===== src/rtl/bcd_counter_4dig_pkg.sv =====
`default_nettype none
// ============================================================================
// Module   : bcd_counter_4dig_pkg
// Brief    : Shared BCD digit constants for the 4-digit counter.
// Revision : 1.0 - initial release
// ============================================================================
package bcd_counter_4dig_pkg;

  localparam int unsigned DIGIT_W    = 4;
  localparam int unsigned NUM_DIGITS = 4;
  localparam logic [DIGIT_W-1:0] BCD_MAX  = 4'd9;
  localparam logic [DIGIT_W-1:0] BCD_ZERO = 4'd0;

endpackage
`default_nettype wire


===== src/rtl/bcd_counter_4dig_bcd_digit.sv =====
`default_nettype none
// ============================================================================
// Module   : bcd_digit
// Brief    : One decade; o_wrap flags that this step rolls the digit over.
// Revision : 1.0 - initial release
// ============================================================================
module bcd_digit
  import bcd_counter_4dig_pkg::*;
(
  input  logic               clk,
  input  logic               rst_n,
  input  logic               i_clr,
  input  logic               i_inc,
`ifdef BCD_DOWN_COUNT_EN
  input  logic               i_dec,
`endif
  output logic [DIGIT_W-1:0] o_digit,
  output logic               o_wrap
);

  logic [DIGIT_W-1:0] r_digit;

  always_ff @(posedge clk or negedge rst_n) begin
    if (!rst_n) begin
      r_digit <= BCD_ZERO;
    end else if (i_clr) begin
      r_digit <= BCD_ZERO;
    end else if (i_inc) begin
      r_digit <= (r_digit == BCD_MAX) ? BCD_ZERO : r_digit + 4'd1;
`ifdef BCD_DOWN_COUNT_EN
    end else if (i_dec) begin
      r_digit <= (r_digit == BCD_ZERO) ? BCD_MAX : r_digit - 4'd1;
`endif
    end
  end

`ifdef BCD_DOWN_COUNT_EN
  assign o_wrap = (i_inc && (r_digit == BCD_MAX)) || (i_dec && (r_digit == BCD_ZERO));
`else
  assign o_wrap = i_inc && (r_digit == BCD_MAX);
`endif

  assign o_digit = r_digit;

endmodule
`default_nettype wire


===== src/rtl/bcd_counter_4dig.sv =====
`default_nettype none
// ============================================================================
// Module   : bcd_counter_4dig
// Brief    : Prescaled 4-digit BCD counter with wrap carry pulse.
//            Define BCD_DOWN_COUNT_EN to add the up_dn port and down counting.
// Revision : 1.0 - initial release
// ============================================================================
module bcd_counter_4dig
  import bcd_counter_4dig_pkg::*;
#(
  parameter int unsigned TICK_DIV = 32'd50000000
) (
  input  logic               clk,
  input  logic               rst_n,
  input  logic               en,
  input  logic               clr,
`ifdef BCD_DOWN_COUNT_EN
  input  logic               up_dn,
`endif
  output logic [DIGIT_W-1:0] units,
  output logic [DIGIT_W-1:0] tens,
  output logic [DIGIT_W-1:0] hundreds,
  output logic [DIGIT_W-1:0] thousands,
  output logic               carry
);

  // A 1-bit prescaler still works for TICK_DIV=1: terminal value is 0.
  localparam int unsigned        c_P_W    = (TICK_DIV > 1) ? $clog2(TICK_DIV) : 1;
  localparam logic [c_P_W-1:0]   c_P_LAST = c_P_W'(TICK_DIV - 1);

  logic [c_P_W-1:0]   r_p;
  logic               r_carry;
  logic               w_tick;
  logic [DIGIT_W-1:0] w_digit [NUM_DIGITS];

  assign w_tick = en && (r_p == c_P_LAST);

  always_ff @(posedge clk or negedge rst_n) begin
    if (!rst_n) begin
      r_p <= '0;
    end else if (clr) begin
      r_p <= '0;
    end else if (en) begin
      r_p <= (r_p == c_P_LAST) ? '0 : r_p + c_P_W'(1);
    end
  end

  // Step ripples through all decades combinationally within the step edge.
  for (genvar k = 0; k < NUM_DIGITS; k++) begin : g_digit
    logic w_step;
    logic w_wrap;

    if (k == 0) begin : g_first
      assign w_step = w_tick;
    end else begin : g_next
      assign w_step = g_digit[k-1].w_wrap;
    end

    bcd_digit u_digit (
      .clk     (clk),
      .rst_n   (rst_n),
      .i_clr   (clr),
`ifdef BCD_DOWN_COUNT_EN
      .i_inc   (w_step && up_dn),
      .i_dec   (w_step && !up_dn),
`else
      .i_inc   (w_step),
`endif
      .o_digit (w_digit[k]),
      .o_wrap  (w_wrap)
    );
  end

  always_ff @(posedge clk or negedge rst_n) begin
    if (!rst_n) begin
      r_carry <= 1'b0;
    end else if (clr) begin
      r_carry <= 1'b0;
    end else begin
      r_carry <= g_digit[NUM_DIGITS-1].w_wrap;
    end
  end

  assign units     = w_digit[0];
  assign tens      = w_digit[1];
  assign hundreds  = w_digit[2];
  assign thousands = w_digit[3];
  assign carry     = r_carry;

endmodule
`default_nettype wire


===== config.mk =====
export PLATFORM = asap7
export DESIGN_NAME = bcd_counter_4dig
export DESIGN_NICKNAME = d
export VERILOG_FILES = /design/src/rtl/bcd_counter_4dig_pkg.sv /design/src/rtl/bcd_counter_4dig_bcd_digit.sv /design/src/rtl/bcd_counter_4dig.sv
export SDC_FILE = /design/constraint.sdc
export NUM_CORES = 1
export LEC_CHECK = 0
export ABC_AREA = 1
export ABC_CLOCK_PERIOD_IN_PS = 360
export BUFFER_PORTS_ARGS = -buffer_cell BUFx4_ASAP7_75t_R
export CAP_MARGIN = 20
export CORE_MARGIN = 1
export CORE_UTILIZATION = 30
export CORNER = BC
export DETAILED_ROUTE_END_ITERATION = 7
export GPL_ROUTABILITY_DRIVEN = 0
export SYNTH_ARGS = -nofsm -noshare
export SYNTH_HDL_FRONTEND = slang
export SYNTH_HIERARCHICAL = 1
export SYNTH_MINIMUM_KEEP_SIZE = 0
export SYNTH_SLANG_ARGS = --single-unit

===== constraint.sdc =====
# times in ps, capacitances in fF
create_clock -name clk -period 360 [get_ports clk]
set_input_delay 108 -clock clk [delete_from_list [all_inputs] [get_ports clk]]
set_output_delay 108 -clock clk [all_outputs]
set_load 2 [all_outputs]

==> results of run 1 <==
## through the flow
stage / cell area, µm² / util / std cells / setup slack (ps)
global placement: 52.15 / 0.3471 / 490 / 4.228
floorplan: 48.00 / - / 382 / 0.1394
detailed placement: 52.15 / 0.3471 / 490 / 0.5191
global route: 53.14 / 0.3537 / 498 / 6.067
finish: 53.14 / 0.3537 / 498 / 21.38
CTS: 53.14 / 0.3537 / 498 / 19.92
## final timing paths
check                                   startpoint                                         to  slack [ps]  depth (start not counted)
worst max-delay path            r_p[0]$_DFFE_PN0P_  g_digit[3].u_digit/o_digit[1]$_DFFE_PN0P_          21                         16
worst min-delay path            r_p[4]$_DFFE_PN0P_                         r_p[4]$_DFFE_PN0P_          49                          1
worst max register to register  r_p[0]$_DFFE_PN0P_  g_digit[3].u_digit/o_digit[1]$_DFFE_PN0P_          21                         16
worst min register to register  r_p[4]$_DFFE_PN0P_                         r_p[4]$_DFFE_PN0P_          49                          1
max in group asynchronous                    rst_n                         r_p[0]$_DFFE_PN0P_         258                          1
min in group asynchronous                    rst_n                        r_p[23]$_DFFE_PN0P_          73                          1
## cells by family after synthesis
family                 share of synthesized area
AND/OR/NAND/NOR                           0.4276
buffers and inverters                    0.08150
AO/OA/AOI/OAI                             0.1237
flip-flops                                0.3518
other                                   0.004720
XOR/XNOR                                 0.01070
## cell usage after synthesis (6+ instances only)
cell type | n | area (µm²)
NOR2x1 | 45 | 3.937
DFFASRHQNx1 | 43 | 16.30
NAND2x1 | 35 | 3.062
INVx1 | 34 | 1.487
OAI21x1 | 25 | 2.916
NAND3x1 | 17 | 2.726
NOR2x2 | 17 | 2.479
AND3x1 | 16 | 1.400
AO21x1 | 13 | 1.137
AND2x2 | 10 | 0.8748
AOI21x1 | 10 | 1.166
NAND2x2 | 10 | 1.458
NOR3x1 | 10 | 1.604
INVx2 | 9 | 0.5249
AND4x1 | 8 | 0.8165
BUFx6f | 6 | 0.8748
## layer usage
metal / track usage / up-vias / wire length (µm)
M7: 0 / - / 0
M6: 0 / 0 / 0
M1: - / 1167 / -
M5: 0.01532 / 0 / 20
M3: 0.09659 / 104 / 393
M4: 0.01018 / 19 / 45
M2: 0.1219 / 1669 / 347
## cell type report
cell class | instances | share of cell area
Multi-Input combinational cell | 236 | 0.4900
Inverter | 52 | 0.05158
Clock inverter | 1 | 0.001372
Tap cell | 90 | 0.04938
Clock buffer | 7 | 0.01728
Tie cell | 43 | 0.03539
Timing Repair Buffer | 26 | 0.04829
Sequential cell | 43 | 0.3067
## state kept, by name, summed over array words and instances, names as in the netlist
signal,flops
carry,1
g_digit.u_digit/o_digit,16
r_p,26
## power breakdown
group / internal (mW) / switching, mW
registers: 0.0983 / 0.00117
clock network: 0.0660 / 0.0620
logic: 0.00599 / 0.0215
total: 0.170 / 0.0847
## worst register-to-register path: stages (launching register included)
cell and delay, ps:
DFFASRHQNx1 57, NOR2x2 19, NAND2x2 17, NOR2x2 18, NAND3x1 22, NOR2x1 24, NAND3x1 20, NOR2x1 18
NAND3x1 17, NOR2x1 18, NAND3x1 17, NOR2x1 26, NOR2x2 15, BUFx3 18, OAI21x1 9, NAND2x1 12
NOR2x1 8
==> out/results.ini, run 1 <==
[pwr]
vdd_drop_max_uv = 1494
static_leakage_nw = 25.68
power_density_nw_per_um2 = 4798
power.total_uw = 255.0

[finish]
layout.cells.most_common = NOR2x1
fin_nets = 411
area_growth_pct = 14.70
multi_input_area_um2 = 26.04
area.sequential_um2 = 16.30
layout-drive-gt1-share = 0.2525
fillerInstances = 745
commonest_non_fill_non_tap_cells_in_the_layout = NOR2x1, DFFASRHQNx1, TIEHIx1, NAND2x1, INVx1
n_antenna_cell = 0

[synthesis]
top_flip_flop_cell_by_instance_count_after_synthesis = DFFASRHQNx1
synth_cells = 344
post_synth_num_cell_types = 30
async_reset_ff_frac = 1.000
ys_seq_elements = 43
post_synth_instance_area_um2 = 46.34
synth_sequential_area_ratio = 0.3518
yosysWarnings = 36
average_instance_area_after_synthesis_um2 = 0.1347

[clock_network]
clockRootBuffer = BUFx4
cts-buffers-inserted = 5
tritoncts = built
post_cts_repair_timing_setup_buffer_count = 0
postCtsHoldBufs = 0
clock_sink_count = 43
worst_setup_hold_path_clk_slew_ps = 19
cts-root-to-sink-buffers = 2
h_tree_lvl_count = 2
post_cts.resized_instances = 0
worst_skew_pair.late_latency_ps = 44

[sta]
final.hold.worst_slack_ps = 49.39
finalHoldViolCount = 0
setup_violations = 0
timing.max_slew.rel_slack = 0.6872
layout_worst_path_cycle_share = 0.9406
grt_setup_unrepaired = no
worst_pin_slew_ps = 100.1
timing.setup.tns_ps = 0
fmax_ghz = 2.953
final_period_minus_worst_setup_slack_ps = 338.6
finalMaxSlewViolations = 0
clock-skew-final_ps = 2.931

[flow_run]
drv_cap = 0

[global_routing]
grt_first_pass_wirelength_mm = 1.361
grt_overflow = 0
grt_max_degree = 44
first_global_vias = 2835
grt_util_all_layers = 0.05004

[place]
placement.io_buffers = 20
dp_hpwl_um = 635.7

[drt]
drt_drc_violations_left = 0
num_vias = 2959
wl_per_cell_um = 1.620
drt-initial-drc-count = 94
routed_wirelength_um = 807
drt.antenna.violating_nets = 0
drtPass1Iterations = 4
vias_per_cell = 5.942

[setup_path]
slowest_stage = DFFASRHQNx1
worstSetupPathType = flip-flop to flip-flop
cell_chain_critical_path = NOR2x2 -> NAND2x2 -> NOR2x2 -> NAND3x1 -> NOR2x1 -> NAND3x1 -> NOR2x1 -> NAND3x1 -> NOR2x1 -> NAND3x1 -> NOR2x1 -> NOR2x2 -> BUFx3 -> OAI21x1 -> NAND2x1 -> NOR2x1
worst_ep_required_time_ps = 399
cp_data_arrival_time_ps = 378
critical_path_peak_fanout = 4
timing.critical_path.mode_cell = NOR2x1
critPathMaxStageDelay_ps = 57
critical_path.n_buffers_inverters = 1
cp_top_family = simple AND/OR/NAND/NOR gates
critPathCaptureType = flip-flop
setup.worst_path.start_class = flip-flop

[run_status]
outcome = complete, no violations

[die]
floorplan.initialDensity = 0.3084
die_w_um = 14.43
die-area_um2 = 208.1
placementRows = 45
die-height_um = 14.43
core-area_um2 = 150.2
boundaryPins = 21

[min_path]
hp-class = flip-flop to flip-flop

Power figures use the tool's default switching activity.
==> run 2: changes to the inputs <==
CORE_ASPECT_RATIO = 0.8   (was unset)
CORE_MARGIN = 1.5   (was 1)
==> run 2 against run 1 <==
Effect of this change:
- critical path depth did not move
- clock skew is 0.96 ps higher
- wire length is 2.2% higher
- register-to-register slack about the same
- critical endpoint unchanged
- utilization is 0.28 points lower
- setup slack improved by 0.69 ps
==> out/results.ini, run 2 (synthesis results as in run 1) <==
[clock_network]
worst_setup_hold_path_clk_slew_ps = 22
tritoncts = built
cts-root-to-sink-buffers = 2
post_cts.resized_instances = 0
cts-buffers-inserted = 5
h_tree_lvl_count = 2
clockRootBuffer = BUFx4
postCtsHoldBufs = 0
worst_skew_pair.late_latency_ps = 44
post_cts_repair_timing_setup_buffer_count = 0
clock_sink_count = 43

[pwr]
power_density_nw_per_um2 = 4346
static_leakage_nw = 25.40
vdd_drop_max_uv = 1549
power.total_uw = 228.5

[finish]
fin_nets = 411
final-instance-count-excl-fill = 488
layout-drive-gt1-share = 0.2525
n_antenna_cell = 0
commonest_non_fill_non_tap_cells_in_the_layout = NOR2x1, DFFASRHQNx1, TIEHIx1, NAND2x1, INVx1
largest_register_ffs = 26
max_flop_register = r_p
area_growth_pct = 13.50
final_core_util = 0.3509
layout.cells.most_common = NOR2x1

[place]
dp_hpwl_um = 662.8
placement.io_buffers = 20
dpl.cell_count = 480

[drt]
drt.antenna.violating_nets = 0
vias_per_cell = 6.119
wl_per_cell_um = 1.691
num_vias = 2986
routed_wirelength_um = 825
drt_drc_violations_left = 0
drtPass1Iterations = 4
drt-initial-drc-count = 78

[die]
die-area_um2 = 238.5
placementRows = 40
die-height_um = 14.12
floorplan.initialDensity = 0.3091
boundaryPins = 21
die_w_um = 16.89
core-area_um2 = 149.9

[sta]
fmax_ghz = 2.959
clock-skew-final_ps = 3.888
timing.setup.tns_ps = 0
finalHoldViolCount = 0
grt_setup_unrepaired = no
final_period_minus_worst_setup_slack_ps = 337.9
worst_pin_slew_ps = 95.09
final.hold.worst_slack_ps = 50.18
setup_violations = 0
layout_worst_path_cycle_share = 0.9387
timing.max_slew.rel_slack = 0.7028
finalMaxSlewViolations = 0

[global_routing]
grt_overflow = 0
first_global_vias = 2803
grt_first_pass_wirelength_mm = 1.371
grt_util_all_layers = 0.04360
grt_max_degree = 44

[setup_path]
critPathCaptureType = flip-flop
setup.worst_path.start_class = flip-flop
cp_data_arrival_time_ps = 380
worstSetupPathType = flip-flop to flip-flop
worst_ep_required_time_ps = 402
critical_path_peak_fanout = 4

[run_status]
outcome = complete, no violations

[min_path]
hp-class = flip-flop to flip-flop

[flow_run]
drv_cap = 0

[run 2: final timing paths]
| kind | endpoint | depth (start not counted) | startpoint | slack (ps) |
|---|---|---|---|---|
| max in group asynchronous | r_p[12]$_DFFE_PN0P_ | 1 | rst_n | 260 |
| hold / removal | r_p[4]$_DFFE_PN0P_ | 1 | r_p[4]$_DFFE_PN0P_ | 50 |
| setup reg to reg | g_digit[3].u_digit/o_digit[1]$_DFFE_PN0P_ | 16 | r_p[0]$_DFFE_PN0P_ | 22 |
| setup / recovery | g_digit[3].u_digit/o_digit[1]$_DFFE_PN0P_ | 16 | r_p[0]$_DFFE_PN0P_ | 22 |
| min in group asynchronous | r_p[18]$_DFFE_PN0P_ | 1 | rst_n | 75 |
| hold reg to reg | r_p[4]$_DFFE_PN0P_ | 1 | r_p[4]$_DFFE_PN0P_ | 50 |
[run 2: routing by layer]
layer	vias to the layer above	routed length [µm]	global-route usage
M1	1168	-	-
M6	0	0	0
M2	1695	381	0.1118
M7	-	0	0
M4	18	50	0.01056
M3	105	380	0.08185
M5	0	13	0.008458
[run 2: final cells by class]
class	count	area [µm²]
clock buffers	6	0.5832
clock inverters	2	0.1458
multi-input cells	236	26.04
inverters	52	2.741
fillers	737	97.29
flip-flops and latches	43	16.30
tie cells	43	1.881
well taps	80	2.333
repair buffers	26	2.566
[run 2: worst max-delay path: stages (launching register included)]
cell and delay, ps:
DFFASRHQNx1 58, NOR2x2 18, NAND2x2 17, NOR2x2 17
NAND3x1 21, NOR2x1 17, NAND3x1 16, NOR2x1 18
NAND3x1 17, NOR2x1 26, NAND3x1 19, NOR2x1 26
NOR2x2 14, BUFx3 18, OAI21x1 8, NAND2x1 12
NOR2x1 8
[run 2: report_power, final]
part	switching [mW]	internal, mW
Combinational	0.0213	0.00598
Sequential	0.00118	0.0983
Clock	0.0618	0.0400
[run 2: metrics by stage]
stage / setup WS [ps] / instance area [µm²]
finish: 22.06 / 52.59
global route: 6.913 / 52.59
CTS: 23.51 / 52.59
detailed placement: -0.8318 / 51.86
global placement: 2.158 / 51.86
floorplan: 0.1394 / 48.00
==> run 3: changes to the inputs <==
GPL_TIMING_DRIVEN = 0   (was unset)
==> run 3 against run 2 <==
Effect of this change:
- first-iteration DRC count up 3.8%
- critical path depth unchanged
- combinational power up 7%
- utilization up 0.53 points
- global-route usage down 0.059 points
- clock power about the same
- clock skew down 0.76 ps
- worst hold slack worse by 0.47 ps
- largest power group unchanged
- setup slack worse by 6.6 ps
- power up 0.26%
- largest cell class unchanged
- die area unchanged
==> out/results.ini, run 3 (synthesis results as in run 1) <==
[run_status]
outcome = complete, no violations

[sta]
final_period_minus_worst_setup_slack_ps = 344.5
timing.final.ws_setup_ps = 15.51
clock-skew-final_ps = 3.132
final.hold.worst_slack_ps = 49.70
finalMaxSlewViolations = 0
setup_violations = 0
finalHoldViolCount = 0
timing.max_slew.rel_slack = 0.7216
worst_pin_slew_ps = 89.08
layout_worst_path_cycle_share = 0.9569
fmax_ghz = 2.903
grt_setup_unrepaired = no

[die]
boundaryPins = 21
die_w_um = 16.89
die-height_um = 14.12
core-area_um2 = 149.9
placementRows = 40
die-area_um2 = 238.5
floorplan.initialDensity = 0.3091

[setup_path]
setup.worst_path.start_class = flip-flop
worstReg2RegEnd = g_digit[3].u_digit/o_digit[1]$_DFFE_PN0P_
worstSetupPathType = flip-flop to flip-flop
cp_data_arrival_time_ps = 377
reg2regPathDepth = 16
worst_ep_required_time_ps = 392
critical_path_peak_fanout = 5
critPathCaptureType = flip-flop
crit-reg2reg-launch = r_p[3]$_DFFE_PN0P_
r2r_slack_ps = 16

[global_routing]
grt_first_pass_wirelength_mm = 1.353
grt_max_degree = 44
grt_util_all_layers = 0.04302
grt_overflow = 0
first_global_vias = 2829

[place]
dpl.cell_count = 481
dpl-instance-area_um2 = 52.27
dpl_worst_slack_ps = -24.00
placement.io_buffers = 19
dp_hpwl_um = 643.4

[finish]
fin_nets = 415
largest_register_ffs = 26
area_growth_pct = 15.20
finalInstanceArea_um2 = 53.38
max_flop_register = r_p
commonest_non_fill_non_tap_cells_in_the_layout = NOR2x1, DFFASRHQNx1, TIEHIx1, NAND2x1, INVx1
layout-drive-gt1-share = 0.2646
final-instance-count-excl-fill = 492
n_antenna_cell = 0

[min_path]
hp-class = flip-flop to flip-flop
timing.hold.worst_path_depth = 1
timing.hold.worst_endpoint = r_p[4]$_DFFE_PN0P_
timing.hold.worst.start = r_p[4]$_DFFE_PN0P_

[drt]
routed.top_layer = M5
drt.antenna.violating_nets = 0
routed_wirelength_um = 825
num_vias = 3014
vias_per_cell = 6.126
m3RoutedLength_um = 373
drt-initial-drc-count = 81
detailroute.wirelength.m4_um = 46
drtPass1Iterations = 2
wl_per_cell_um = 1.677
wirelength_m2_um = 387
drt_drc_violations_left = 0

[clock_network]
worst_skew_pair.late_latency_ps = 43
cts-buffers-inserted = 5
h_tree_lvl_count = 2
cts-root-to-sink-buffers = 2
clockRootBuffer = BUFx4
worst_setup_hold_path_clk_slew_ps = 19
tritoncts = built
clock_sink_count = 43

[pwr]
static_leakage_nw = 26.87
power.total_uw = 229.1
vdd_drop_max_uv = 1523
power_density_nw_per_um2 = 4293

[flow_run]
drv_cap = 0

run 3: cell count changes in the layout (fill, tap and decap cells not counted):
cell	delta
BUFx6f	+6
BUFx3	-2
NOR2x1	-2
NOR2x2	+2
BUFx2	+1
BUFx4	-1
run 3: worst max-delay path by stage:
| stage | startpoint | to | slack [ps] | cells after the start |
|---|---|---|---|---|
| finish | r_p[3]$_DFFE_PN0P_ | g_digit[3].u_digit/o_digit[1]$_DFFE_PN0P_ | 16 | 16 |
| global route | r_p[0]$_DFFE_PN0P_ | g_digit[3].u_digit/o_digit[1]$_DFFE_PN0P_ | 3 | 16 |
| CTS | r_p[3]$_DFFE_PN0P_ | g_digit[3].u_digit/o_digit[1]$_DFFE_PN0P_ | 1 | 16 |
| detailed placement | en | g_digit[3].u_digit/o_digit[1]$_DFFE_PN0P_ | -24 | 15 |
| global placement | en | g_digit[3].u_digit/o_digit[1]$_DFFE_PN0P_ | -23 | 15 |
| floorplan | en | g_digit[3].u_digit/o_digit[1]$_DFFE_PN0P_ | 0.1 | 15 |
run 3: metal layers:
layer / track usage / vias up
M6: 0 / 0
M3: 0.07851 / 98
M4: 0.01122 / 16
M2: 0.1099 / 1724
M7: 0 / -
M5: 0.01088 / 0
M1: - / 1176
run 3: area by class of cell:
| class | instances | area, µm² |
|---|---|---|
| fillers | 750 | 96.51 |
| multi-input cells | 236 | 26.16 |
| flip-flops and latches | 43 | 16.30 |
| inverters | 52 | 2.741 |
| well taps | 80 | 2.333 |
| repair buffers | 22 | 2.202 |
| tie cells | 43 | 1.881 |
| plain buffers | 8 | 1.035 |
| clock buffers | 6 | 0.5832 |
| clock inverters | 2 | 0.1458 |
run 3: critical path, stage by stage (launching register included):
cell and delay [ps]:
DFFASRHQNx1 52, NOR2x2 17, NAND2x1 15, NOR2x2 16
NAND3x1 25, NOR2x2 19, NAND3x1 18, NOR2x1 25
NAND3x1 23, NOR2x2 19, NAND3x1 18, NOR2x1 25
NOR2x2 18, INVx3 10, NAND2x2 10, NAND2x1 8
NOR2x1 8
run 3: stage by stage:
stage | util | TNS [ps]
floorplan | - | 0
global placement | 0.3487 | -76.57
detailed placement | 0.3487 | -77.84
CTS | 0.3542 | 0
global route | 0.3561 | 0
finish | 0.3561 | 0
run 3: what timing repair did:
action,4_1_cts,5_1_grt
gates resized for setup,0,2
setup buffers,1,2
hold endpoints to repair,0,0
setup endpoints to repair,3,3
hold buffers,0,0
run 3: where the power goes:
group / switching [mW] / internal [mW]
logic: 0.0222 / 0.00689
clock network: 0.0609 / 0.0399
registers: 0.000828 / 0.0983
total: 0.0840 / 0.145
